`config.mk`:
```
export PLATFORM = ihp-sg13g2
export DESIGN_NAME = vga_timing_gen
export DESIGN_NICKNAME = d
export VERILOG_FILES = /design/src/rtl/vga_timing_pkg.sv /design/src/rtl/vga_wrap_counter.sv /design/src/rtl/vga_timing_gen.sv
export SDC_FILE = /design/constraint.sdc
export NUM_CORES = 1
export LEC_CHECK = 0
export BUFFER_PORTS_ARGS = -buffer_cell sg13g2_buf_2
export CAP_MARGIN = 20
export CORE_UTILIZATION = 63
export CTS_CLUSTER_DIAMETER = 80
export CTS_CLUSTER_SIZE = 4
export DETAILED_ROUTE_END_ITERATION = 6
export PLACE_DENSITY = 0.95
export SLEW_MARGIN = 30
export SYNTH_ARGS = -nofsm -noshare
export SYNTH_HDL_FRONTEND = slang
export SYNTH_SLANG_ARGS = --single-unit
```
`constraint.sdc`:
```
create_clock -name clk -period 4.1 [get_ports clk]
set_input_delay 0.41 -clock clk [delete_from_list [all_inputs] [get_ports clk]]
set_output_delay 0.41 -clock clk [all_outputs]
set_load 0.01 [all_outputs]
```
`src/rtl/vga_timing_pkg.sv`:
```
// Shared 1024x768 @ 65 MHz raster constants and colour definitions for the video path.
// Imported by the timing generator and by the downstream colour stage.
package vga_timing_pkg;

    localparam int unsigned H_ACTIVE = 1024;
    localparam int unsigned H_FP     = 24;
    localparam int unsigned H_SYNCP  = 136;
    localparam int unsigned H_BP     = 160;

    localparam int unsigned V_ACTIVE = 768;
    localparam int unsigned V_FP     = 3;
    localparam int unsigned V_SYNCP  = 6;
    localparam int unsigned V_BP     = 29;

    localparam logic HS_POL = 1'b0;
    localparam logic VS_POL = 1'b0;

    localparam int unsigned H_BLANK = H_FP + H_SYNCP + H_BP;
    localparam int unsigned H_TOTAL = H_BLANK + H_ACTIVE;
    localparam int unsigned V_BLANK = V_FP + V_SYNCP + V_BP;
    localparam int unsigned V_TOTAL = V_BLANK + V_ACTIVE;

    localparam int unsigned CNT_W = 12;

    typedef struct packed {
        logic [7:0] r;
        logic [7:0] g;
        logic [7:0] b;
    } rgb_t;

    localparam rgb_t COLOUR_BLACK = '{r: 8'h00, g: 8'h00, b: 8'h00};
    localparam rgb_t COLOUR_WHITE = '{r: 8'hff, g: 8'hff, b: 8'hff};
    localparam rgb_t COLOUR_RED   = '{r: 8'hff, g: 8'h00, b: 8'h00};
    localparam rgb_t COLOUR_GREEN = '{r: 8'h00, g: 8'hff, b: 8'h00};
    localparam rgb_t COLOUR_BLUE  = '{r: 8'h00, g: 8'h00, b: 8'hff};

    // Half-open window test: lo <= val < hi.
    function automatic logic in_window(logic [11:0] val, logic [11:0] lo, logic [11:0] hi);
        return (val >= lo) && (val < hi);
    endfunction

endpackage

```
`src/rtl/vga_wrap_counter.sv`:
```
// 12-bit counter that advances on en and wraps from MAX back to 0.
// clr is a synchronous clear that takes priority over en; wrap flags count == MAX.
module vga_wrap_counter #(
    parameter int unsigned MAX = 4095
) (
    input  logic        clk,
    input  logic        en,
    input  logic        clr,
    output logic [11:0] count,
    output logic        wrap
);

    localparam logic [11:0] MAX_W = 12'(MAX);

    logic [11:0] count_q;

    assign wrap  = (count_q == MAX_W);
    assign count = count_q;

    always_ff @(posedge clk) begin
        if (clr) begin
            count_q <= '0;
        end else if (en) begin
            count_q <= wrap ? 12'd0 : count_q + 12'd1;
        end
    end

endmodule

```
`src/rtl/vga_timing_gen.sv`:
```
// Raster timing generator: free-running h/v counters with registered sync, active-area
// and frame-start outputs, all decoded from next-state counter values so nothing skews.
module vga_timing_gen #(
    parameter int unsigned H_ACTIVE = vga_timing_pkg::H_ACTIVE,
    parameter int unsigned H_FP     = vga_timing_pkg::H_FP,
    parameter int unsigned H_SYNCP  = vga_timing_pkg::H_SYNCP,
    parameter int unsigned H_BP     = vga_timing_pkg::H_BP,
    parameter int unsigned V_ACTIVE = vga_timing_pkg::V_ACTIVE,
    parameter int unsigned V_FP     = vga_timing_pkg::V_FP,
    parameter int unsigned V_SYNCP  = vga_timing_pkg::V_SYNCP,
    parameter int unsigned V_BP     = vga_timing_pkg::V_BP,
    parameter logic        HS_POL   = vga_timing_pkg::HS_POL,
    parameter logic        VS_POL   = vga_timing_pkg::VS_POL
) (
    input  logic        clk,
    input  logic        rst,
    input  logic        pix_en,
    output logic [11:0] h_counter,
    output logic [11:0] v_counter,
    output logic        video_active,
    output logic        hs,
    output logic        vs,
    output logic [11:0] active_x,
    output logic [11:0] active_y,
    output logic        frame_start
);

    import vga_timing_pkg::in_window;

    // H_TOTAL and V_TOTAL must not exceed 4096 for the 12-bit counters.
    localparam int unsigned H_BLANK = H_FP + H_SYNCP + H_BP;
    localparam int unsigned H_TOTAL = H_BLANK + H_ACTIVE;
    localparam int unsigned V_BLANK = V_FP + V_SYNCP + V_BP;
    localparam int unsigned V_TOTAL = V_BLANK + V_ACTIVE;

    localparam logic [11:0] HS_LO   = 12'(H_FP);
    localparam logic [11:0] HS_HI   = 12'(H_FP + H_SYNCP);
    localparam logic [11:0] VS_LO   = 12'(V_FP);
    localparam logic [11:0] VS_HI   = 12'(V_FP + V_SYNCP);
    localparam logic [11:0] H_BLK_W = 12'(H_BLANK);
    localparam logic [11:0] V_BLK_W = 12'(V_BLANK);

    logic        clr;
    logic        h_wrap;
    logic        v_wrap;
    logic        v_en;
    logic [11:0] h_nx;
    logic [11:0] v_nx;

    logic        hs_d, vs_d, va_d, fs_d;
    logic [11:0] ax_d, ay_d;
    logic        hs_q, vs_q, va_q, fs_q;
    logic [11:0] ax_q, ay_q;

    assign clr  = ~rst;
    assign v_en = pix_en & h_wrap;

    vga_wrap_counter #(
        .MAX(H_TOTAL - 1)
    ) u_h_cnt (
        .clk  (clk),
        .en   (pix_en),
        .clr  (clr),
        .count(h_counter),
        .wrap (h_wrap)
    );

    vga_wrap_counter #(
        .MAX(V_TOTAL - 1)
    ) u_v_cnt (
        .clk  (clk),
        .en   (v_en),
        .clr  (clr),
        .count(v_counter),
        .wrap (v_wrap)
    );

    // Mirror the counters' advance so the decode registers land with the new position.
    always_comb begin
        h_nx = h_wrap ? 12'd0 : h_counter + 12'd1;
        v_nx = v_counter;
        if (h_wrap) begin
            v_nx = v_wrap ? 12'd0 : v_counter + 12'd1;
        end

        hs_d = in_window(h_nx, HS_LO, HS_HI) ? HS_POL : ~HS_POL;
        vs_d = in_window(v_nx, VS_LO, VS_HI) ? VS_POL : ~VS_POL;
        va_d = (h_nx >= H_BLK_W) && (v_nx >= V_BLK_W);
        ax_d = '0;
        ay_d = '0;
        if (va_d) begin
            ax_d = h_nx - H_BLK_W;
            ay_d = v_nx - V_BLK_W;
        end
        fs_d = h_wrap & v_wrap;
    end

    always_ff @(posedge clk) begin
        if (!rst) begin
            hs_q <= ~HS_POL;
            vs_q <= ~VS_POL;
            va_q <= 1'b0;
            fs_q <= 1'b0;
            ax_q <= '0;
            ay_q <= '0;
        end else if (pix_en) begin
            hs_q <= hs_d;
            vs_q <= vs_d;
            va_q <= va_d;
            fs_q <= fs_d;
            ax_q <= ax_d;
            ay_q <= ay_d;
        end
    end

    assign hs           = hs_q;
    assign vs           = vs_q;
    assign video_active = va_q;
    assign frame_start  = fs_q;
    assign active_x     = ax_q;
    assign active_y     = ay_q;

endmodule

```
-- Yosys cells after proc, flatten, opt, wreduce, memory -nomap -nowiden
Cells that the tools add are included.
- register bits after elaboration: 52
- bits of input ports: 3
- output and inout port bits: 52
- word-level logic and storage cells: 32
- add/subtract/negate cells: 4
- magnitude comparators: 6
- eq/ne operators: 2
- mux-type cells: 7
- bitwise gates (word level): 2
- reductions and logical operators: 3
- operator list (operator ; number):
    12-bit 2-to-1 mux ; 5
    12-bit by 1-bit adder with 12-bit output (second input constant) ; 2
    12-bit by 10-bit equality test with 1-bit output (second input constant) ; 1
    12-bit by 11-bit equality test with 1-bit output (second input constant) ; 1
    12-bit by 2-bit >= comparator with 1-bit output (second input constant) ; 1
    12-bit by 5-bit >= comparator with 1-bit output (second input constant) ; 1
    12-bit by 6-bit >= comparator with 1-bit output (second input constant) ; 1
    12-bit by 9-bit >= comparator with 1-bit output (second input constant) ; 1
    12-bit by 4-bit less-than comparator with 1-bit output (second input constant) ; 1
    12-bit by 8-bit less-than comparator with 1-bit output (second input constant) ; 1
    12-bit by 6-bit subtractor with 12-bit output (second input constant) ; 1
    12-bit by 9-bit subtractor with 12-bit output (second input constant) ; 1
    1-bit logical AND ; 3
    1-bit AND ; 2
    1-bit 2-to-1 mux ; 2

-- Logic depth before layout (Yosys ltp)
Gate-level depths: netlist of the first run.
- word-level depth: 6
- gate-level depth with buffers: 12
- gate-level depth less buffers: 7

-- Modules after synthesis
From an unflattened synthesis of the first run, not the netlist that was laid out.
- cells, all modules: 387
- area, all modules: 5762.4 um^2
- by module, submodules not included (module ; instances ; cells an instance ; area an instance (um^2) ; sequential area each (um^2)):
    vga_timing_gen ; 1 ; 254 ; 3507.2 ; 1371.7
    vga_wrap_counter at u_h_cnt ; 1 ; 67 ; 1133.9 ; 587.9
    vga_wrap_counter at u_v_cnt ; 1 ; 66 ; 1121.3 ; 587.9

-- Worst setup path after synthesis of the first run
Ideal clock, no wire load.
- path type: reg-to-reg
- start: reg u_h_cnt.count_q[0] (netlist: u_h_cnt.count[0])
- end: reg ax_q[10] (netlist: active_x[10])
- library setup time: 0.121 ns
- arrival: 1.506 ns
- required time: 3.979 ns
- setup slack: 2.473 ns
- cell stages (with the launch flop): 13
- buffers on the path: 5
- clock period less this slack: 1.627 ns
- path through: dfrbpq_1 -> buf_16 -> nand4_1 -> buf_4 -> or2_1 -> buf_4 -> nor2_2 -> nand3b_1 -> a221oi_1 -> or2_1 -> buf_8 -> buf_16 -> o21ai_1
- word-level cells in the longest chain between the ends: 5
- elaborated cells between the ends (all ways): 9
- those cells by class: 2 x add/sub; 2 x order compare; 1 x eq/ne; 3 x mux; 1 x reduce/logical
- RTL lines (element ; RTL line ; text):
    start: declaration ; vga_wrap_counter.sv:15 ; logic [11:0] count_q;
    start signal: assignment ; vga_wrap_counter.sv:24 ; count_q <= wrap ? 12'd0 : count_q + 12'd1;
    12-bit by 1-bit adder with 12-bit output or 12-bit by 11-bit equality test with 1-bit output (tied branches) ; vga_timing_gen.sv:80, vga_wrap_counter.sv:17 ;
    12-bit 2-to-1 mux (on tied branches) ; vga_timing_gen.sv:80, vga_timing_gen.sv:82 ;
    12-bit by 9-bit >= comparator with 1-bit output or 12-bit by 6-bit >= comparator with 1-bit output (tied branches) ; vga_timing_gen.sv:88 ; va_d = (h_nx >= H_BLK_W) && (v_nx >= V_BLK_W);
    1-bit logical AND ; vga_timing_gen.sv:88 ;
    12-bit 2-to-1 mux (*) ; vga_timing_gen.sv:91 ; if (va_d) begin
    end signal: assignment ; vga_timing_gen.sv:104 ; ax_q <= '0;
    end signal: assignment ; vga_timing_gen.sv:111 ; ax_q <= ax_d;
    end: declaration ; vga_timing_gen.sv:53 ; logic [11:0] ax_q, ay_q;
Every way passes the cells marked *; elsewhere a longest branch is shown, timed or not.
A chain may end at the register's enable or synchronous reset.

-- Final worst setup path of the first run
- start: reg u_v_cnt.count_q[4] (netlist: u_v_cnt.count[4])
- end: reg ax_q[4] (netlist: active_x[4])
- word-level cells in the longest chain between the ends: 6
- elaborated cells between the ends (all ways): 7
- those cells by class: 1 x add/sub; 1 x order compare; 1 x eq/ne; 3 x mux; 1 x reduce/logical
- RTL lines (element ; RTL line ; text):
    start: declaration ; vga_wrap_counter.sv:15 ;
    start signal: assignment ; vga_wrap_counter.sv:24 ;
    12-bit by 1-bit adder with 12-bit output or 12-bit by 10-bit equality test with 1-bit output (tied branches) ; vga_timing_gen.sv:83, vga_wrap_counter.sv:17 ;
    12-bit 2-to-1 mux ; vga_timing_gen.sv:83 ; v_nx = v_wrap ? 12'd0 : v_counter + 12'd1;
    12-bit 2-to-1 mux (*) ; vga_timing_gen.sv:82 ; if (h_wrap) begin
    12-bit by 6-bit >= comparator with 1-bit output (*) ; vga_timing_gen.sv:88 ;
    1-bit logical AND (*) ; vga_timing_gen.sv:88 ;
    12-bit 2-to-1 mux (*) ; vga_timing_gen.sv:91 ;
Marked as above.

==> run metrics, run 1 <==
Hold Vio Cnt, Final 0; Maximum Capacitance Violations 0; number of primary I/O pins 55; leakage component of the power 184 nW; fin area 6750 um^2; number of antenna violations at the first check in global routing 0; initial detailed-routing violation count 249; effective utilization at floorplan 0.659; sink count of the clock tree 52; final cycle utilization of the critical path 0.533; DIE AREA 17800 um^2; post-CTS resize count 0; setup repair after global routing missed its margin false; Die Y 133 um; CTS Root Cell buf_4; Fin Clk Skew 0.00651 ns; largest driver fanout on the critical path 8; via count 3104; share of power burned in registers 0.760; drt wl/cell 23.4 um; HPWL reported at the end of detailed placement 9450 um; internal power summed over all cells 0.772 mW; instance area at placement 6600 um^2; final weighted congestion of routability-driven global placement 0.566; global-route congestion overflow total 0; CTS tree done; number of core rows 25; number of standard cells after synthesis 393; H-tree depth 3; combinational power share 0.028; first-pass GRT wire length 18700 um; Pins Over Slew Limit 0; Post-Syn Area 6100 um^2; cell area power density 133 nW/um^2; transition at the pin with the smallest max-transition slack 0.559 ns; GRT Util Overall 0.0919; width of the die 133 um; most frequent cells in the layout 54 x buf_2, 52 x dfrbpq_1, 52 x tiehi; Routed Antenna Nets 0; Setup violations, final 0; total power 0.900 mW; clock network power share 0.212; type of element launching the critical path flop; final core utilization 0.730; warning count from the yosys run 1; Clk Latency, worst-skew pair 0.23 ns; most common library cell in the layout ignoring fill and taps buf_2; fraction of final layout cells with drive strength greater than 1 0.143; inserted tap cell count 0; Yosys reg bits 52; Core Region 9250 um^2; Seq/Total Area, Yosys 0.418; WP data required 4.20 ns; post-layout min period 2.19 ns; peak supply drop 1410 uV; Via density 6.09; CTS Buffer Depth 2; Avg Inst Size Synth 15.5 um^2; CP endpoint kind flop; Clock Pin Slew Worst Setup and Hold Paths 0.05 ns; maximum number of pins on one net before global-route repair 9; path type of the worst min-delay path reg2reg; Unique masters post-synth 36; via count of the first global-routing pass 3027; worst hold slack 0.286 ns; number of CTS-inserted buffers 9; arrival time worst endpoint 2.29 ns; total wirelength of the detailed-routed design 12000 um; synthesis-to-finish area growth 10.7%; outcome complete, no violations; number of filler instances in the final layout 450; number of buffers inserted by port buffering 54; number of nets in the finished design 511; # DRC 0; Switching Power 0.127 mW; critical path start-end classification reg2reg; switching fraction of total power 0.142; pins over their fanout limit 0; number of diodes added for antenna fixing 0; Sum Neg Setup Slack 0 ns; hold-fix buffers at CTS 0; length of the first detailed-routing pass in iterations 4; worst relative slew slack 0.777; post-CTS setup buffer count 0; maximum clock frequency 457 MHz
## power by group through the flow
stage	sequential, mW	combinational (mW)	clock [mW]
floorplan	0.694	0.0220	0
detailed placement	0.694	0.0237	0
finish	0.684	0.0248	0.191
global placement	0.694	0.0228	0
global route	0.683	0.0276	0.216
CTS	0.684	0.0237	0.197
## cell type report
type                       instances  area [um^2]  share of cell area
clock inverter                     4         21.8             0.00322
clock buffer                       9          131              0.0193
sequential                        52         2550               0.377
inverter                          15         81.6              0.0121
tie                               52          377              0.0559
multi-input combinational        292         2870               0.425
timing repair buffer              86          722               0.107
## registers in the layout (all words and copies together) (netlist names)
register       cells
hs                 1
active_y          12
vs                 1
video_active       1
u_v_cnt.count     12
frame_start        1
active_x          12
u_h_cnt.count     12
## worst paths after layout
| path | startpoint | endpoint | slack, ns | depth (start not counted) |
|---|---|---|---|---|
| max | u_v_cnt.count[4]$_SDFFE_PN0P_ | active_x[4]$_SDFFE_PN0P_ | 1.91 | 8 |
| min reg2reg | active_x[1]$_SDFFE_PN0P_ | active_x[1]$_SDFFE_PN0P_ | 0.29 | 2 |
| min | active_x[1]$_SDFFE_PN0P_ | active_x[1]$_SDFFE_PN0P_ | 0.29 | 2 |
| max reg2reg | u_v_cnt.count[4]$_SDFFE_PN0P_ | active_x[4]$_SDFFE_PN0P_ | 1.91 | 8 |
## cell usage after synthesis
| library cell | n | area (um^2) |
|---|---|---|
| nand2_2 | 3 | 32.7 |
| dfrbpq_1 | 52 | 2550 |
| nand2b_1 | 1 | 9.07 |
| buf_2 | 5 | 45.4 |
| buf_4 | 7 | 102 |
| nor3_2 | 1 | 16.3 |
| nand4_1 | 13 | 142 |
| a21o_1 | 7 | 88.9 |
| nor2_1 | 36 | 261 |
| or3_1 | 2 | 25.4 |
| buf_16 | 3 | 136 |
| a221oi_1 | 4 | 58.1 |
| buf_1 | 6 | 43.5 |
| mux2_1 | 1 | 18.1 |
| or2_2 | 1 | 10.9 |
| xnor2_1 | 15 | 218 |
| inv_1 | 15 | 81.6 |
| nor3_1 | 15 | 136 |
| nand3_1 | 20 | 181 |
| mux2_2 | 1 | 20.0 |
| a21oi_1 | 19 | 172 |
| tiehi | 1 | 7.26 |
| or2_1 | 3 | 27.2 |
| nor2b_1 | 5 | 45.4 |
| and4_1 | 7 | 102 |
| a22oi_1 | 5 | 54.2 |
| buf_8 | 10 | 236 |
| nand3b_1 | 6 | 76.2 |
| nor2_2 | 4 | 43.5 |
| and2_1 | 8 | 72.6 |
| dlygate4sd2_1 | 2 | 29.0 |
| o21ai_1 | 50 | 454 |
| nor4_1 | 6 | 65.3 |
| xor2_1 | 14 | 203 |
| and3_1 | 2 | 25.4 |
| nand2_1 | 43 | 312 |
## layer usage
layer   wire [um]  part of all wire  vias up  GRT usage
Metal1          -                 -     1570          -
Metal2       5980              0.50     1379      0.241
Metal3       5060              0.42      148      0.136
Metal4        841             0.070        7    0.00450
Metal5         66            0.0055        -          0
## through the flow
| step | instances | setup WS (ns) |
|---|---|---|
| after floorplan | 444 | 2.47 |
| after global placement | 497 | 2.14 |
| after detailed placement | 497 | 2.01 |
| after CTS | 510 | 2.00 |
| after global routing | 510 | 1.75 |
| final | 510 | 1.91 |
## cell families (layout without fill, tap and decap cells)
logic type / after synthesis / in the layout / share of synthesized area
XOR/XNOR: 29 / 29 / 0.0690
multiplexers: 2 / 2 / 0.00625
other: 1 / 52 / 0.00119
flip-flops: 52 / 52 / 0.418
buffers and inverters: 48 / 114 / 0.110
AND/OR/NAND/NOR: 176 / 176 / 0.260
AO/OA/AOI/OAI: 85 / 85 / 0.136
## worst max-delay path, stage by stage (launching register included)
cell      delay [ns]
dfrbpq_1        0.23
nor4_1          0.19
nand4_1         0.52
nor2b_1         0.21
nand3b_1        0.18
a221oi_1        0.28
or2_1           0.18
buf_1           0.18
o21ai_1         0.10
Note: power is estimated with default switching activity, not from simulation.
==> inputs of run 2 (changes only) <==
Settings changed: CORE_UTILIZATION 63 to 58, PLACE_DENSITY 0.95 to 0.9.
Clock period 4.1 ns to 2.02 ns, I/O delays scaled along.
==> run 2 against run 1 <==
- sequential power increased by 100%
- cell area increased by 1.7%
- critical path depth up 1
- critical endpoint is now active_x[9]$_SDFFE_PN0P_
- non-clock buffer count grew 12
- total power grew 100%
- routed wire length up 2.7%
==> run metrics, run 2 (synthesized netlist as in run 1, its figures left out) <==
outcome complete, no violations; Routed Antenna Nets 0; post-layout min period 1.87 ns; sink count of the clock tree 52; DIE AREA 18900 um^2; fraction of final layout cells with drive strength greater than 1 0.148; transition at the pin with the smallest max-transition slack 0.403 ns; startpoint of the most critical register-to-register path u_h_cnt.count[2]$_SDFFE_PN0P_; arrival time worst endpoint 1.99 ns; number of buffers inserted by port buffering 54; hold-fix buffers at CTS 0; WP data required 2.14 ns; Clk Latency, worst-skew pair 0.24 ns; endpoint of the most critical register-to-register path active_x[9]$_SDFFE_PN0P_; Maximum Capacitance Violations 0; first-pass GRT wire length 19600 um; cell count after placement 507; reg-to-reg setup timing slack 0.15 ns; pins over their fanout limit 0; width of the die 138 um; inserted tap cell count 0; maximum clock frequency 535 MHz; H-tree depth 3; number of antenna violations at the first check in global routing 0; CTS tree done; CTS Root Cell buf_4; most common library cell in the layout ignoring fill and taps buf_2; worst setup slack after layout 0.151 ns; length of the first detailed-routing pass in iterations 4; effective utilization at floorplan 0.607; peak supply drop 3070 uV; most frequent cells in the layout 56 x buf_2, 52 x dfrbpq_1, 52 x tiehi; hold worst-path end u_v_cnt.count[3]$_SDFFE_PN0P_; number of primary I/O pins 55; total power 1.83 mW; final core utilization 0.684; count of non-filler cells in the finished layout 522; Sum Neg Setup Slack 0 ns; largest driver fanout on the critical path 8; cell area power density 267 nW/um^2; maximum number of pins on one net before global-route repair 9; via count of the first global-routing pass 3104; type of element launching the critical path flop; worst hold slack 0.182 ns; Fin Clk Skew 0.00519 ns; number of diodes added for antenna fixing 0; Hold Vio Cnt, Final 0; synthesis-to-finish area growth 12.6%; final cycle utilization of the critical path 0.925; number of CTS-inserted buffers 9; path type of the worst min-delay path in2reg; leakage component of the power 223 nW; # DRC 0; fin area 6870 um^2; global-route congestion overflow total 0; instance area at placement 6690 um^2; critical path start-end classification reg2reg; CP endpoint kind flop; Core Region 10000 um^2; DP Worst Slack 0.131 ns; total wirelength of the detailed-routed design 12300 um; setup repair after global routing missed its margin false; HPWL reported at the end of detailed placement 9890 um; GRT Util Overall 0.0895; startpoint of the worst hold path rst; Pins Over Slew Limit 0; path depth of the worst reg2reg path 9; Setup violations, final 0; drt wl/cell 23.5 um; final weighted congestion of routability-driven global placement 0.479; number of nets in the finished design 523; via count 3204; number of core rows 26; CTS Buffer Depth 2; initial detailed-routing violation count 285; worst relative slew slack 0.839; Clock Pin Slew Worst Setup and Hold Paths 0.05 ns; Die Y 138 um; Via density 6.14; cell count of the worst hold path 2
## run 2: worst max-delay path, cell delays in order (launching register included)
cell      delay [ns]
dfrbpq_1        0.27
nand4_1         0.15
buf_1           0.14
or2_1           0.14
nor2_2          0.14
nand3b_1        0.17
a221oi_1        0.26
or2_1           0.21
buf_2           0.18
o21ai_1         0.09
## run 2: worst max-delay path by stage
stage	from	endpoint
global placement	u_v_cnt.count[2]$_SDFFE_PN0P_	active_x[10]$_SDFFE_PN0P_
finish	u_h_cnt.count[2]$_SDFFE_PN0P_	active_x[9]$_SDFFE_PN0P_
floorplan	u_h_cnt.count[0]$_SDFFE_PN0P_	active_x[10]$_SDFFE_PN0P_
global route	u_h_cnt.count[2]$_SDFFE_PN0P_	active_y[7]$_SDFFE_PN0P_
detailed placement	u_v_cnt.count[0]$_SDFFE_PN0P_	active_x[9]$_SDFFE_PN0P_
CTS	u_v_cnt.count[0]$_SDFFE_PN0P_	active_x[5]$_SDFFE_PN0P_
## run 2: report_power, final
group,switching (mW),internal (mW)
Sequential,0.00210,1.39
Clock,0.223,0.170
Combinational,0.0389,0.0143
Total,0.264,1.57
## run 2: final cells by class
cell class	count	area, um^2
flip-flops and latches	52	2550
fillers	544	3180
clock inverters	4	21.8
multi-input cells	292	2880
inverters	15	81.6
clock buffers	9	131
tie cells	52	377
repair buffers	98	829
## run 2: what timing repair did
item / in CTS / in global routing
setup endpoints to repair: 0 / 16
setup buffers: 0 / 2
gates resized for setup: 0 / 3
## run 2: routing by layer
layer | GRT usage | wire [um] | vias to the layer above
Metal1 | - | - | 1601
Metal3 | 0.124 | 4890 | 161
Metal2 | 0.245 | 6480 | 1440
Metal5 | 0 | 13 | -
Metal4 | 0.00585 | 885 | 2
